File: src/rtl/pc_seq_pkg.sv
// Shared definitions for the pc_sequencer fetch/execute controller:
// state encoding, opcode map and opcode class helpers.
package pc_seq_pkg;

    typedef enum logic [2:0] {
        S_FETCH    = 3'd0,
        S_DECODE   = 3'd1,
        S_EXEC     = 3'd2,
        S_MUL_WAIT = 3'd3,
        S_MEM_WAIT = 3'd4,
        S_WB       = 3'd5,
        S_HALT     = 3'd6
    } state_t;

    localparam logic [3:0] OP_ADD   = 4'd0;
    localparam logic [3:0] OP_SUB   = 4'd1;
    localparam logic [3:0] OP_AND   = 4'd2;
    localparam logic [3:0] OP_MUL   = 4'd3;
    localparam logic [3:0] OP_OR    = 4'd4;
    localparam logic [3:0] OP_XOR   = 4'd5;
    localparam logic [3:0] OP_SLT   = 4'd6;
    localparam logic [3:0] OP_ADDI  = 4'd7;
    localparam logic [3:0] OP_ANDI  = 4'd8;
    localparam logic [3:0] OP_ORI   = 4'd9;
    localparam logic [3:0] OP_LOAD  = 4'd10;
    localparam logic [3:0] OP_STORE = 4'd11;
    localparam logic [3:0] OP_JMP   = 4'd12;
    localparam logic [3:0] OP_BEQ   = 4'd13;
    localparam logic [3:0] OP_BNE   = 4'd14;
    localparam logic [3:0] OP_HALT  = 4'd15;

    // ALU / immediate instructions: the ones that finish through WB
    function automatic logic is_rtype(input logic [3:0] op);
        return (op <= OP_ORI) && (op != OP_MUL);
    endfunction

    function automatic logic is_mem(input logic [3:0] op);
        return (op == OP_LOAD) || (op == OP_STORE);
    endfunction

    function automatic logic is_jump(input logic [3:0] op);
        return (op == OP_JMP) || (op == OP_BEQ) || (op == OP_BNE);
    endfunction

endpackage

File: src/rtl/pc_next_calc.sv
// Next-PC arithmetic: PC+1 or PC+sign-extended offset, truncated to PC_W,
// plus the check that the result still lies inside the program.
module pc_next_calc #(
    parameter int PC_W     = 8,
    parameter int PROG_LEN = 16
) (
    input  logic [PC_W-1:0] pc,
    input  logic [8:0]      address,
    input  logic            take_jump,
    output logic [PC_W-1:0] pc_next,
    output logic            out_of_range
);

    logic [PC_W-1:0] increment;

    // The cast sign-extends or truncates the 9-bit offset to PC_W bits
    assign increment    = take_jump ? PC_W'($signed(address)) : PC_W'(1);
    assign pc_next      = pc + increment;
    assign out_of_range = (32'(pc_next) >= 32'(PROG_LEN));

endmodule

File: src/rtl/pc_sequencer.sv
// Multi-cycle fetch/execute sequencer owning the program counter.
// Optional SINGLE_STEP_EN adds a step input that gates FETCH on its rising edge.
module pc_sequencer
    import pc_seq_pkg::*;
#(
    parameter int PC_W        = 8,
    parameter int PROG_LEN    = 16,
    parameter int MUL_CYCLES  = 4,
    parameter int MEM_TIMEOUT = 15
) (
    input  logic            clk,
    input  logic            rst,
    input  logic [3:0]      opcode,
    input  logic [8:0]      address,
    input  logic            zero,
    input  logic            mem_ready,
`ifdef SINGLE_STEP_EN
    input  logic            step,
`endif
    output logic [PC_W-1:0] PC,
    output logic            ir_load,
    output logic            reg_we,
    output logic            hilo_we,
    output logic            mem_re,
    output logic            mem_we,
    output logic            halted,
    output logic            fault
);

    state_t          state;
    logic [3:0]      mul_cnt;
    logic [7:0]      mem_cnt;
    logic            mem_is_load;
    logic            advance;
    logic            branch_taken;
    logic            take_jump;
    logic [PC_W-1:0] pc_new;
    logic            pc_bad;

`ifdef SINGLE_STEP_EN
    logic step_q;

    always_ff @(posedge clk or posedge rst) begin
        if (rst) begin
            step_q <= 1'b0;
        end else begin
            step_q <= step;
        end
    end

    assign advance = step & ~step_q;
`else
    assign advance = 1'b1;
`endif

    assign branch_taken = (opcode == OP_JMP) ||
                          ((opcode == OP_BEQ) && zero) ||
                          ((opcode == OP_BNE) && !zero);
    // Only EXEC ever commits a jump target; every other PC update is PC+1
    assign take_jump = (state == S_EXEC) && branch_taken;

    pc_next_calc #(
        .PC_W     (PC_W),
        .PROG_LEN (PROG_LEN)
    ) u_pc_next_calc (
        .pc           (PC),
        .address      (address),
        .take_jump    (take_jump),
        .pc_next      (pc_new),
        .out_of_range (pc_bad)
    );

    always_ff @(posedge clk or posedge rst) begin
        if (rst) begin
            state       <= S_FETCH;
            PC          <= '0;
            mul_cnt     <= '0;
            mem_cnt     <= '0;
            mem_is_load <= 1'b0;
            ir_load     <= 1'b0;
            reg_we      <= 1'b0;
            hilo_we     <= 1'b0;
            mem_re      <= 1'b0;
            mem_we      <= 1'b0;
            halted      <= 1'b0;
            fault       <= 1'b0;
        end else begin
            // Pulse-type outputs are asserted only by the transition that needs them
            ir_load <= 1'b0;
            reg_we  <= 1'b0;
            hilo_we <= 1'b0;
            mem_re  <= 1'b0;
            mem_we  <= 1'b0;

            case (state)
                S_FETCH: begin
                    if (advance) begin
                        state   <= S_DECODE;
                        ir_load <= 1'b1;
                    end
                end

                S_DECODE: begin
                    if (opcode == OP_HALT) begin
                        state  <= S_HALT;
                        halted <= 1'b1;
                    end else begin
                        state <= S_EXEC;
                    end
                end

                S_EXEC: begin
                    if (is_jump(opcode)) begin
                        if (pc_bad) begin
                            fault  <= 1'b1;
                            halted <= 1'b1;
                            state  <= S_HALT;
                        end else begin
                            PC    <= pc_new;
                            state <= S_FETCH;
                        end
                    end else if (opcode == OP_MUL) begin
                        mul_cnt <= 4'(MUL_CYCLES - 1);
                        hilo_we <= (MUL_CYCLES == 1);
                        state   <= S_MUL_WAIT;
                    end else if (is_mem(opcode)) begin
                        mem_cnt     <= '0;
                        mem_is_load <= (opcode == OP_LOAD);
                        mem_re      <= (opcode == OP_LOAD);
                        mem_we      <= (opcode == OP_STORE);
                        state       <= S_MEM_WAIT;
                    end else begin
                        reg_we <= 1'b1;
                        state  <= S_WB;
                    end
                end

                S_MUL_WAIT: begin
                    if (mul_cnt == 4'd0) begin
                        if (pc_bad) begin
                            fault  <= 1'b1;
                            halted <= 1'b1;
                            state  <= S_HALT;
                        end else begin
                            PC    <= pc_new;
                            state <= S_FETCH;
                        end
                    end else begin
                        mul_cnt <= mul_cnt - 4'd1;
                        hilo_we <= (mul_cnt == 4'd1);
                    end
                end

                S_MEM_WAIT: begin
                    if (mem_ready) begin
                        if (mem_is_load) begin
                            reg_we <= 1'b1;
                            state  <= S_WB;
                        end else if (pc_bad) begin
                            fault  <= 1'b1;
                            halted <= 1'b1;
                            state  <= S_HALT;
                        end else begin
                            PC    <= pc_new;
                            state <= S_FETCH;
                        end
                    end else if (mem_cnt == 8'(MEM_TIMEOUT - 1)) begin
                        fault  <= 1'b1;
                        halted <= 1'b1;
                        state  <= S_HALT;
                    end else begin
                        mem_cnt <= mem_cnt + 8'd1;
                        mem_re  <= mem_is_load;
                        mem_we  <= !mem_is_load;
                    end
                end

                S_WB: begin
                    if (pc_bad) begin
                        fault  <= 1'b1;
                        halted <= 1'b1;
                        state  <= S_HALT;
                    end else begin
                        PC    <= pc_new;
                        state <= S_FETCH;
                    end
                end

                S_HALT: begin
                    halted <= 1'b1;
                end

                default: begin
                    state <= S_HALT;
                end
            endcase
        end
    end

endmodule

File: config.mk
export PLATFORM = asap7
export DESIGN_NAME = pc_sequencer
export DESIGN_NICKNAME = d
export VERILOG_FILES = /design/src/rtl/pc_seq_pkg.sv /design/src/rtl/pc_next_calc.sv /design/src/rtl/pc_sequencer.sv
export SDC_FILE = /design/constraint.sdc
export NUM_CORES = 1
export LEC_CHECK = 0
export ABC_AREA = 1
export BUFFER_PORTS_ARGS = -buffer_cell BUFx3_ASAP7_75t_R
export CORE_UTILIZATION = 40
export CORNER = TC
export CTS_CLUSTER_DIAMETER = 10
export DETAILED_ROUTE_END_ITERATION = 6
export PLACE_DENSITY = 0.59
export SYNTH_ARGS = -nofsm -noshare
export SYNTH_HDL_FRONTEND = slang
export SYNTH_HIERARCHICAL = 1
export SYNTH_MINIMUM_KEEP_SIZE = 0
export SYNTH_SLANG_ARGS = --single-unit
File: constraint.sdc
# times in ps, capacitances in fF
create_clock -name clk -period 1210 [get_ports clk]
set_clock_uncertainty 10 [all_clocks]
set_input_delay 181.5 -clock clk [delete_from_list [all_inputs] [get_ports clk]]
set_output_delay 181.5 -clock clk [all_outputs]
set_load 1 [all_outputs]
# Word level (Yosys, flattened, before mapping)
# Cells that the tools add are included.
# op_classes
n_addsub	3
n_lt_le_gt_ge	1
eq_ne	29
n_mux	62
bitwise	3
n_reduce_logical	23
# op_table
operator	n
$mux 8	11
$pmux 8 s4	1
$mux 1	31
$eq 4x4->1 const B	6
$mux 3	8
$pmux 3 s7	1
$ne 2x2->1 const B	9
$pmux 8 s2	1
$mux 4	3
$reduce_and 6->1	2
$reduce_and 5->1	2
$eq 3x3->1 const B	3
$add 8x1->8 const B	1
$add 8x8->8	1
$eq 8x4->1 const B	1
$ge 8x5->1 const B	1
$pmux 4 s2	1
$reduce_and 4->1	2
$eq 3x2->1 const B	2
$ne 2x1->1 const B	3
$ne 3x3->1 const B	2
$pmux 1 s2	3
$pmux 1 s6	1
$reduce_bool 6->1	1
14 further kinds	24
# word_totals
regBits	31
inputBits	17
out_inout_bits	15
wordCells	133

# Longest topological paths before layout
# Gate-level depths: netlist of the first run.
# logic_depth
depth_word	12
ltp_mapped	21
depth_no_buf	19

# By module
# The synthesis of the first run kept the hierarchy.
# by_module_without_submodules
module	instances	cells_each	area_each_um2	seq_area_each_um2
pc_sequencer	1	235	32.732	11.751
pc_next_calc	1	87	9.754	0.000

# Least setup slack after synthesis of the first run
# Ideal clock, no wire load.
# synth_path
kind	in2reg
from	input opcode[0]
to	register PC[1]
setup_ps	23.1
arrival_ps	587.3
required_time_ps	1176.9
setup_slack_ps	589.6
path_stages	20
n_path_buf	1
cell_sequence	INVx1 > OA21x2 > AND3x1 > BUFx12f > INVx1 > OAI21x1 > INVx1 > FAx1 > INVx1 > NAND3x1 > INVx1 > OAI21x1 > AOI21x1 > NAND2x2 > INVx1 > OAI21x1 > NOR2x2 > INVx6 > OAI21x1 > NAND2x2
# synth_between
elab_chain_len	12
word_cells_on_any_way	21
cone_classes	add/sub (1); order compare (1); eq/ne (4); mux (7); reduce/logical (8)
# synth_rtl
item	line	source
start: declaration	pc_sequencer.sv:13	input logic [3:0] opcode,
$eq 4x4->1	pc_sequencer.sv:57	((opcode == OP_BEQ) && zero) ||
$logic_and 1x1->1	pc_sequencer.sv:57	
$logic_or 1x1->1	pc_sequencer.sv:56	assign branch_taken = (opcode == OP_JMP) ||
$logic_or 1x1->1 (*)	pc_sequencer.sv:57	
$logic_and 1x1->1 (*)	pc_sequencer.sv:60	assign take_jump = (state == S_EXEC) && branch_taken;
net take_jump	pc_sequencer.sv:36	logic take_jump;
$mux 8 (*)	pc_next_calc.sv:17	assign increment = take_jump ? PC_W'($signed(address)) : PC_W'(1);
$add 8x8->8 (*)	pc_next_calc.sv:18	assign pc_next = pc + increment;
$ge 8x5->1 (*)	pc_next_calc.sv:19	assign out_of_range = (32'(pc_next) >= 32'(PROG_LEN));
net pc_bad	pc_sequencer.sv:38	logic pc_bad;
$mux 8 (*)	n/a	
$mux 8	pc_sequencer.sv:156	if (mem_is_load) begin
$mux 8	pc_sequencer.sv:155	if (mem_ready) begin
$pmux 8 s4 (*)	pc_sequencer.sv:95	case (state)
end signal: assignment	pc_sequencer.sv:119	PC <= pc_new;
end signal: assignment	pc_sequencer.sv:145	PC <= pc_new;
end signal: assignment	pc_sequencer.sv:164	PC <= pc_new;
end: declaration	pc_sequencer.sv:20	output logic [PC_W-1:0] PC,
# Mark *: on every way through the listed nets, which the timed path passes. The rest lies on a longest branch. The select of a mux whose other input is x is not followed.
# A chain may end at the register's enable or synchronous reset.

# Final worst setup path of the first run
# layout_path
from	register state[0]
to	register PC[1]
# layout_between
elab_chain_len	9
word_cells_on_any_way	20
cone_classes	add/sub (1); order compare (1); eq/ne (8); mux (7); reduce/logical (3)
# layout_rtl
item	line	source
start: declaration	pc_sequencer.sv:30	state_t state;
start signal: assignment	pc_sequencer.sv:75	state <= S_FETCH;
start signal: assignment	pc_sequencer.sv:98	state <= S_DECODE;
start signal: assignment	pc_sequencer.sv:105	state <= S_HALT;
$eq 3x2->1 (*)	pc_sequencer.sv:60	
$logic_and 1x1->1 (*)	pc_sequencer.sv:60	
net take_jump	pc_sequencer.sv:36	
$mux 8 (*)	pc_next_calc.sv:17	
$add 8x8->8 (*)	pc_next_calc.sv:18	
$ge 8x5->1 (*)	pc_next_calc.sv:19	
net pc_bad	pc_sequencer.sv:38	
$mux 8 (*)	n/a	
$mux 8	pc_sequencer.sv:156	
$mux 8	pc_sequencer.sv:155	
$pmux 8 s4 (*)	pc_sequencer.sv:95	
# Marks and branches as above.

==> key figures, run 1 <==
Critical path
  • R2r startpoint: state[0]
  • Worst Setup SP: state[0]
  • CP peak stage delay: approximately 120 ps
  • Slowest-stage cell, CP: DFFASRHQNx1
  • Worst-path fanout max: 18
  • Critical path startpoint category: register
  • Arr. time, crit path: 714 ps
  • FF-to-FF setup slack: just over 500 ps
  • WS Path Type: register to register
  • Crit-path most repeated cell: INVx1
  • Critical Path RT: roughly 1200 ps
  • R2r worst-path depth: 20
  • Setup crit end kind: register
  • CP Cell Sequence: INVx1, NOR3x1, AND3x1, BUFx3, INVx1, OAI21x1, INVx1, FAx1, INVx1, NAND3x1, INVx1, OAI21x1, AOI21x1, NAND2x2, INVx1, OAI21x1, NOR2x2, INVx6, OAI21x1, NAND2x2

GRT
  • Vias in the first global route: 2557
  • First-pass GRT wire length: between 1000 and 1500 um
  • GRT Residual Overflow: 0
  • Largest net degree at the start of global routing: 32
  • Gr usage total: ~6.0%

Timing
  • Final Cycle Share: between 50% and 60%
  • FMAX: between 1000 and 1500 MHz
  • RSZ-0062 raised after global routing: no
  • Final min period: 690 ps
  • Setup_tns: 0 ps
  • Final WS setup: between 500 and 600 ps
  • Final Hold Viols: 0
  • Relative slew slack: between 50% and 60%
  • Final Setup Violations: 0
  • Worst Tran Pin Value: around 140 ps
  • Slew Limit Fails: 0

Min path
  • Worst Hold Class: register to register
  • Hold path cells: 1
  • Worst Hold Launch: halted

Clocking
  • Clock Sinks: 31
  • Num CTS Buffers: 5
  • CTS Buffer Depth: 2
  • Hold-fix buffers, CTS: 0
  • Resized Gates After CTS: 0
  • CTS tree: done
  • Skew-Pair Late Insertion Delay: 53 ps
  • Post-CTS setup buffers: 0
  • H-tree levels: 2
  • Clock-pin slew on the worst setup and hold paths: around 35 ps
  • Clock Tree Root: BUFx2

Place
  • RePlAce Congestion: 0.523
  • HPWL Detailed: ~560 um
  • Placed cell area: 47.4 um2
  • # port buffers: 30
  • DP Worst Slack: approximately 480 ps

Outcome
  • Status: finished, final reports clean

Drt
  • DR DRC count: 0
  • Drt wl/cell: between 1 and 1.5 um
  • DR vias/cell: between 5 and 6
  • Antenna viol nets, final: 0
  • Initial DRC count: 27
  • Total vias in the final route: roughly 2.7k
  • Wirelength, routed: 683 um
  • DRT Pass-1 Iters: 5

Synthesis
  • Synth cell types: 31
  • Synthesis Warnings: 33
  • Register bit count reported by yosys: 31
  • Synth Area per Inst: about 0.13 um2
  • Post-synthesis instance total: roughly 320
  • Syn Std Cell Area: ~42 um2
  • Register area share after synthesis: about 28%

Floorplan
  • Initial Utilization: 41.5%
  • Row count: 37
  • Num ports: 32
  • Die Ht: between 10 and 15 um
  • Core area: 102 um2
  • Die X: roughly 12 um
  • Die ar.: ~150 um2

Job
  • Max cap viols: 0

Finish
  • Share of layout cells above drive strength 1: a little over a quarter
  • Final Instance Area: roughly 48 um2
  • Area delta synth->final: 13.4%
  • Nets: 403
  • # diodes: 0

Power
  • Post-layout power: approximately 0.046 mW
  • Pwr dens: 963 nW/um2
  • Max VDD drop: 0.000479 V
  • Pleak: approximately 42 nW
==> cell usage after synthesis <==
library cell | n | area [um2]
AND5x1 | 1 | 0.117
DFFASRHQNx1 | 31 | 11.8
AOI21x1 | 22 | 2.57
OAI22x1 | 1 | 0.146
OR3x1 | 3 | 0.262
INVx8 | 1 | 0.146
AO22x1 | 1 | 0.131
AND3x1 | 6 | 0.525
FAx1 | 1 | 0.204
BUFx12f | 5 | 1.31
BUFx2 | 1 | 0.0729
NAND2x1 | 37 | 3.24
OAI21x1 | 31 | 3.62
NOR2x1 | 35 | 3.06
INVx6 | 1 | 0.117
AO21x1 | 7 | 0.612
NOR3x1 | 3 | 0.481
TIEHIx1 | 1 | 0.0437
AO32x1 | 2 | 0.233
INVx2 | 3 | 0.175
NOR3x2 | 1 | 0.292
NAND3x1 | 17 | 2.73
OA21x2 | 3 | 0.306
NAND2x2 | 18 | 2.62
NAND3x2 | 6 | 1.75
XOR2x2 | 7 | 1.12
OR4x1 | 1 | 0.102
INVx4 | 2 | 0.175
INVx1 | 54 | 2.36
NOR2x2 | 8 | 1.17
AND2x2 | 12 | 1.05
==> critical path: cells and delay by family, from the launching register on <==
kind            cells  cell delay, ps
fa+ha+maj           1              45
compound gates      5              88
flops               1             120
buf+inv             8             221
simple gates        6             169
==> per-layer routing <==
metal,global-route usage [%],vias to the layer above,wire [um]
M5,1.48,0,16
M2,15.4,1477,304
M4,1.62,20,47
M6,0,0,0
M3,11.1,96,315
M1,-,1097,-
M7,0,-,0
==> flip-flops by register name, summed over array words and instances, names as in the netlist <==
name,flops
PC,8
mem_cnt,8
mul_cnt,4
state,3
fault,1
halted,1
hilo_we,1
ir_load,1
mem_is_load,1
mem_re,1
mem_we,1
reg_we,1
==> power by group <==
part / internal (mW) / total (mW) / switching [mW]
Clock: 0.0101 / 0.0211 / 0.0110
Combinational: 0.00164 / 0.00497 / 0.00329
Sequential: 0.0201 / 0.0203 / 0.000210
Total: 0.0318 / 0.0464 / 0.0145
==> through the flow <==
stage / hold WS (ps) / instances / utilization [%]
6_report: 44.5 / 460 / 47.0
5_1_grt: 45.7 / 460 / 47.0
4_1_cts: 44.7 / 460 / 47.0
3_5_place_dp: 46.1 / 452 / 46.2
3_3_place_gp: 46.8 / 452 / 46.2
2_1_floorplan: 43.5 / 352 / -
==> area by class of cell <==
class                           count  area, um2
Timing Repair Buffer               32       2.80
Fill cell                         550       54.3
Clock buffer                        7      0.714
Inverter                           61       2.97
Sequential cell                    31       11.8
Tap cell                           74       2.16
Tie cell                           31       1.36
Clock inverter                      1     0.0875
Multi-Input combinational cell    223       26.3
==> final timing paths <==
path | end
min in group asynchronous | mem_cnt[0]
min | halted
max reg2reg | PC[1]
max in group asynchronous | PC[5]
max | PC[1]
min reg2reg | halted
==> cell families after synthesis <==
family / after synthesis / share of synthesized area [%]
xor gates and xnor gates: 7 / 2.64
adders and majority gates: 1 / 0.480
AOI/OAI and AO/OA: 67 / 17.9
and+or+nand+nor: 148 / 40.9
DFF: 31 / 27.7
buffers and inverters: 67 / 10.3
other: 1 / 0.103
==> placed cells by master (no fill, tap or decap), drive strengths merged <==
cell type	synthesis	final
NAND2	55	55
AND5	1	1
AND3	6	6
AO21	7	7
NAND3	23	23
OR3	3	3
FA	1	1
DFFASRHQN	31	31
OR4	1	1
XOR2	7	7
BUF	6	39
AOI21	22	22
TIEHI	1	31
AO32	2	2
NOR3	4	4
INV	61	62
OAI21	31	31
OAI22	1	1
NOR2	43	43
AND2	12	12
OA21	3	3
AO22	1	1
Power figures use the tool's default switching activity.
==> inputs of run 2 (changes only) <==
- ABC_AREA: 1 -> 0
- PLACE_DENSITY: 0.59 -> 0.61
- clock period: 1210 -> 597 ps (I/O delays scaled with it)
==> run 2 against run 1 <==
Net effect:
- global-route usage is essentially flat
- count of clock-buffer cells in the layout grew 1
- via count shrank 5.9%
- utilization grew 0.72 points
- critical endpoint is now PC[2]
- synthesized cell count shrank 16%
- highest routed layer unchanged
- setup slack lost 500 ps
- first-iteration DRC count grew to 2.5 times the previous value
- critical path depth shrank 3
==> key figures, run 2 <==
Outcome
  • Status: finished, final reports clean

Synthesis
  • Synth cell types: 44
  • Area leader, netlist: DFFASRHQNx1
  • Post-synthesis adder-cell area fraction: 1.68%
  • Count leader, synth: INVx1
  • Register area share after synthesis: between 30% and 40%
  • Largest family of logic cells by synthesized area: compound AO/OA/AOI/OAI gates
  • Post-synthesis instance total: 270
  • Post-synthesis xor/xnor area fraction: 6.35%
  • Synth top area cells: DFFASRHQNx1 (33%), AO21x1 (5.9%), OA21x2 (5.4%)
  • Compound-Gate Fraction of Synth Area: 26.1%
  • Area share of the largest cell type after synthesis: roughly a third
  • Prevailing post-synth register cell: DFFASRHQNx1
  • Syn Std Cell Area: approximately 36 um2
  • Register bit count reported by yosys: 31
  • Synth Area per Inst: 0.132 um2
  • Post-synth top cells: INVx1 (37), DFFASRHQNx1 (31), AO21x1 (24), OA21x2 (19), AND2x2 (17)
  • Post-synthesis simple-gate area fraction: approximately 22%
  • FFs w/ async S/R, synth: between 90% and 100%
  • Synthesis Warnings: 33

Drt
  • DR DRC count: 0
  • Initial DRC count: 68
  • Antenna viol nets, final: 0
  • Drt wl/cell: about 1.6 um
  • DRT Pass-1 Iters: 2
  • Wirelength, routed: around 640 um
  • Total vias in the final route: between 2k and 3k
  • DR vias/cell: 6.36

Power
  • Pwr dens: slightly above 9000 nW/um2
  • Combinational Power Share: 60.0%
  • Net Sw Frac: 40.0%
  • Clock power share: 11.0%
  • Max VDD drop: about 0.0022 V
  • Pleak: slightly above 30 nW
  • Flop pwr share: 29.0%
  • Switching Power: roughly 0.15 mW
  • Cell internal pwr: about 0.22 mW

Clocking
  • H-tree levels: 2
  • Num CTS Buffers: 5
  • CTS Buffer Depth: 2
  • Clock Tree Root: BUFx2
  • Clock-pin slew on the worst setup and hold paths: 29 ps
  • CTS tree: done
  • Resized Gates After CTS: 0
  • Clock Sinks: 31
  • Skew-Pair Late Insertion Delay: 50 ps
  • Post-CTS setup buffers: 0
  • Hold-fix buffers, CTS: 0

Critical path
  • Critical Path RT: roughly 620 ps
  • WS Path Type: register to register
  • FF-to-FF setup slack: roughly 16 ps
  • Arr. time, crit path: ~600 ps
  • Setup crit end kind: register
  • Critical path startpoint category: register
  • Worst-path fanout max: 10

Place
  • HPWL Detailed: ~480 um
  • Placed cell area: roughly 40 um2
  • DP Worst Slack: 5.40 ps
  • # port buffers: 30
  • RePlAce Congestion: 0.541
  • Cell count after placement: between 300 and 400

Timing
  • Final WS setup: 16.5 ps
  • Worst Tran Pin Value: approximately 260 ps
  • Final Setup Violations: 0
  • FMAX: roughly 1700 MHz
  • Final min period: approximately 580 ps
  • Relative slew slack: between 10% and 20%
  • Setup_tns: 0 ps
  • Final Cycle Share: between 90% and 100%
  • RSZ-0062 raised after global routing: no
  • Final Hold Viols: 0
  • Slew Limit Fails: 0

Finish
  • Share of layout cells above drive strength 1: roughly 38%
  • Area delta synth->final: 15.6%
  • Final Instance Area: roughly 41 um2
  • Commonest non-fill, non-tap cell in the layout: BUFx3
  • Nets: between 300 and 400
  • Most frequent cells in the layout: BUFx3 (38), INVx1 (37), DFFASRHQNx1 (31), TIEHIx1 (31), AO21x1 (24)
  • FILL cells: between 400 and 500
  • Top Registers: PC: 8 flops, mem_cnt: 8 flops, mul_cnt: 4 flops
  • Fin util: a little under half
  • Fin cells: ~400
  • # diodes: 0

GRT
  • Vias in the first global route: around 2.4k
  • First-pass GRT wire length: 1070 um
  • Largest net degree at the start of global routing: 32
  • Gr usage total: slightly above 6%
  • GRT Residual Overflow: 0

Floorplan
  • Die Ht: between 10 and 15 um
  • Num ports: 32
  • Row count: 34
  • Die ar.: approximately 130 um2
  • Die X: 11.4 um
  • Core area: 86.3 um2
  • Initial Utilization: between 40% and 50%

Min path
  • Worst Hold Class: register to register

Job
  • Max cap viols: 0
==> run 2: cell types whose count changed in the layout (fill, tap and decap cells not counted), moves of 7 or more <==
cell and delta:
AOI21x1 -18, INVx1 -17, NOR2x2 -8, NAND2x2 -15
NAND3x1 -17, OAI21x1 -19, OA21x2 +16, XNOR2x2 +10
NOR2x1 -27, OR2x2 +7, AO21x1 +17, NAND2x1 -29
==> run 2: final timing paths <==
path,startpoint,endpoint,cells after the start
max,state[1],PC[2],17
min reg2reg,halted,halted,1
min,halted,halted,1
max reg2reg,state[1],PC[2],17
max in group asynchronous,rst,PC[5],2
min in group asynchronous,rst,mem_cnt[4],2
==> run 2: final cells by class <==
type	instances	area [um2]	share of cell area, %
inverters	40	1.90	4.61
multi-input cells	182	20.1	48.7
flip-flops and latches	31	11.8	28.6
repair buffers	38	3.32	8.08
well taps	68	1.98	4.82
clock buffers	8	0.787	1.91
tie cells	31	1.36	3.29
==> run 2: power groups by stage <==
stage | Clock, mW | Sequential [mW] | Combinational [mW]
5_1_grt | 0.0437 | 0.111 | 0.236
2_1_floorplan | 0 | 0.102 | 0.215
4_1_cts | 0.0423 | 0.109 | 0.226
3_3_place_gp | 0 | 0.111 | 0.224
6_report | 0.0412 | 0.109 | 0.225
3_5_place_dp | 0 | 0.111 | 0.225
==> run 2: kinds of logic after synthesis <==
family / count (synthesis)
AO/OA/AOI/OAI: 85
AND/OR/NAND/NOR: 79
buffers and inverters: 56
flip-flops: 31
XOR/XNOR: 14
adder cells (fa/ha/maj): 4
other: 1
==> run 2: per-layer routing <==
metal / part of all wire (%) / wire [um] / GRT usage (%)
M7: 0 / 0 / 0
M5: 3.5 / 22 / 1.93
M6: 0 / 0 / 0
M3: 47 / 302 / 11.7
M4: 5.5 / 35 / 1.53
M2: 43 / 276 / 14.4
==> run 2: per-stage QoR <==
stage / total power, mW / hold slack (ps)
after global routing: 0.391 / 44.1
final: 0.375 / 45.0
after global placement: 0.335 / 46.1
after floorplan: 0.316 / 43.7
after detailed placement: 0.336 / 45.5
after CTS: 0.377 / 45.0
==> run 2: worst max-delay path: stages (launching register included) <==
cell and delay [ps]:
DFFASRHQNx1 86, INVx8 16, AND3x4 29, AND4x2 38, INVx2 11, OA21x2 30, FAx1 31, INVx1 22
OA22x2 29, AO22x1 25, AO32x1 35, AND2x2 26, OA21x2 25, OR5x1 43, INVx1 18, OA21x2 41
AO21x1 24, OA21x2 22
==> inputs of run 3 (changes only) <==
- CELL_PAD_IN_SITES_DETAIL_PLACEMENT: not set -> 1
- CELL_PAD_IN_SITES_GLOBAL_PLACEMENT: not set -> 1
- PLACE_DENSITY: 0.61 -> 0.73
==> run 3 against run 2 <==
Net effect:
- setup slack better by 8.3 ps
- critical path depth up 1
- fmax is 1.5% higher
- sequential power about the same
- hold slack lost 0.16 ps
- combinational power grew 3%
- count of clock-buffer cells in the layout stayed put
- via count rose by 2.5%
- flip-flop and latch count unchanged
- utilization grew 0.41 points
- wire length rose by 7.9%
==> key figures, run 3 (synthesis results as in run 2) <==
Outcome
  • Status: finished, final reports clean

Timing
  • FMAX: ~1700 MHz
  • Final Cycle Share: a little over nine tenths
  • RSZ-0062 raised after global routing: no
  • Worst Tran Pin Value: about 270 ps
  • Hold Slack: ~45 ps
  • Final Hold Viols: 0
  • Relative slew slack: between 10% and 20%
  • Final min period: 572 ps
  • Final Setup Violations: 0
  • Slew Limit Fails: 0
  • Setup_tns: 0 ps

Finish
  • Share of layout cells above drive strength 1: a little under two fifths
  • Multi-input gate area: 20.1 um2
  • Fin cells: 402
  • Most frequent cells in the layout: BUFx3 (42), INVx1 (37), DFFASRHQNx1 (31), TIEHIx1 (31), AO21x1 (24)
  • FILL cells: slightly above 600
  • Register area: approximately 12 um2
  • Fin util: around half
  • Area delta synth->final: 16.6%
  • Commonest non-fill, non-tap cell in the layout: BUFx3
  • Top Registers: PC: 8 flops, mem_cnt: 8 flops, mul_cnt: 4 flops
  • Nets: roughly 350
  • # diodes: 0

Critical path
  • RR Endpoint: PC[1]
  • Critical path startpoint category: register
  • R2r worst-path depth: 18
  • Critical Path RT: 621 ps
  • Arr. time, crit path: 597 ps
  • Setup crit end kind: register
  • FF-to-FF setup slack: between 20 and 25 ps
  • WS Path Type: register to register
  • R2r startpoint: state[1]
  • Worst-path fanout max: 10

Clocking
  • CTS Buffer Depth: 2
  • Num CTS Buffers: 5
  • Clock Tree Root: BUFx2
  • Clock Sinks: 31
  • Clock-pin slew on the worst setup and hold paths: 31 ps
  • Hold-fix buffers, CTS: 0
  • H-tree levels: 2
  • Post-CTS setup buffers: 0
  • Skew-Pair Late Insertion Delay: 52 ps
  • Resized Gates After CTS: 0
  • CTS tree: done

Floorplan
  • Die ar.: approximately 130 um2
  • Core area: 86.3 um2
  • Num ports: 32
  • Row count: 34
  • Die X: roughly 11 um
  • Die Ht: approximately 11 um
  • Initial Utilization: ~41%

GRT
  • Largest net degree at the start of global routing: 32
  • GRT Residual Overflow: 0
  • Gr usage total: 6.56%
  • Vias in the first global route: ~2.6k
  • First-pass GRT wire length: 1150 um

Drt
  • Total vias in the final route: roughly 2.6k
  • Drt wl/cell: between 1.5 and 2 um
  • Antenna viol nets, final: 0
  • DRT Pass-1 Iters: 4
  • Wirelength, routed: 686 um
  • M3 WL: approximately 350 um
  • DR DRC count: 0
  • M2 wire length: between 200 and 300 um
  • DR vias/cell: about 6.5
  • Initial DRC count: 40
  • M4 WL: a little over 40 um

Min path
  • Hold endpoint: halted
  • Worst Hold Class: register to register
  • Worst Hold Launch: halted
  • Hold path cells: 1

Place
  • Cell count after placement: just under 400
  • # port buffers: 30
  • HPWL Detailed: 535 um
  • RePlAce Congestion: between 0.5 and 0.6

Job
  • Max cap viols: 0

Power
  • Pwr dens: around 9000 nW/um2
  • Max VDD drop: 0.00219 V
  • Pleak: around 31 nW
  • Post-layout power: roughly 0.38 mW
-- run 3: cell types whose count changed in the layout (fill, tap and decap cells not counted) --
cell	change
BUFx3	+4
-- run 3: layer usage --
layer	global-route usage, %	vias to the layer above	part of all wire (%)
M1	-	1016	-
M2	14.5	1446	40
M3	13.7	106	50
M4	1.71	26	6.0
M5	1.90	0	2.9
M6	0	0	0
M7	0	-	0
-- run 3: how the worst max path moves through the flow --
| stage | slack, ps | start | cells past startpoint | end |
|---|---|---|---|---|
| detailed placement | 12 | opcode[0] | 18 | PC[6] |
| floorplan | 0.5 | state[1] | 21 | PC[0] |
| global placement | 17 | opcode[0] | 18 | PC[7] |
| CTS | 16 | state[1] | 17 | PC[6] |
| finish | 25 | state[1] | 18 | PC[1] |
| global route | 8 | state[1] | 18 | PC[6] |
-- run 3: metrics by stage --
step           area (um2)  worst slack (ps)
3_5_place_dp         40.6              12.3
6_report             41.5              24.8
3_3_place_gp         40.6              17.4
2_1_floorplan        37.1             0.477
5_1_grt              41.5              7.82
4_1_cts              41.4              16.3
-- run 3: area by class of cell --
cell class	instances	share of cell area [%]
Inverter	40	4.57
Tap cell	68	4.78
Clock buffer	8	1.90
Multi-Input combinational cell	182	48.3
Tie cell	31	3.27
Sequential cell	31	28.3
Timing Repair Buffer	42	8.85
-- run 3: worst max-delay path: stages, from the launching register on --
cell and delay (ps):
DFFASRHQNx1 60, BUFx3 27, INVx8 10, AND3x4 27
AND4x2 40, INVx2 10, OA21x2 29, FAx1 28
INVx1 21, OA22x2 29, AO22x1 25, AO32x1 35
AND2x2 26, OA21x2 26, OR5x1 44, INVx1 16
OA21x2 41, AO21x1 24, OA21x2 22
-- run 3: power by group --
part           leakage, nW  switching [mW]  internal, mW
clock                0.887          0.0208        0.0213
sequential            5.25          0.0204        0.0869
combinational         25.1           0.111         0.120
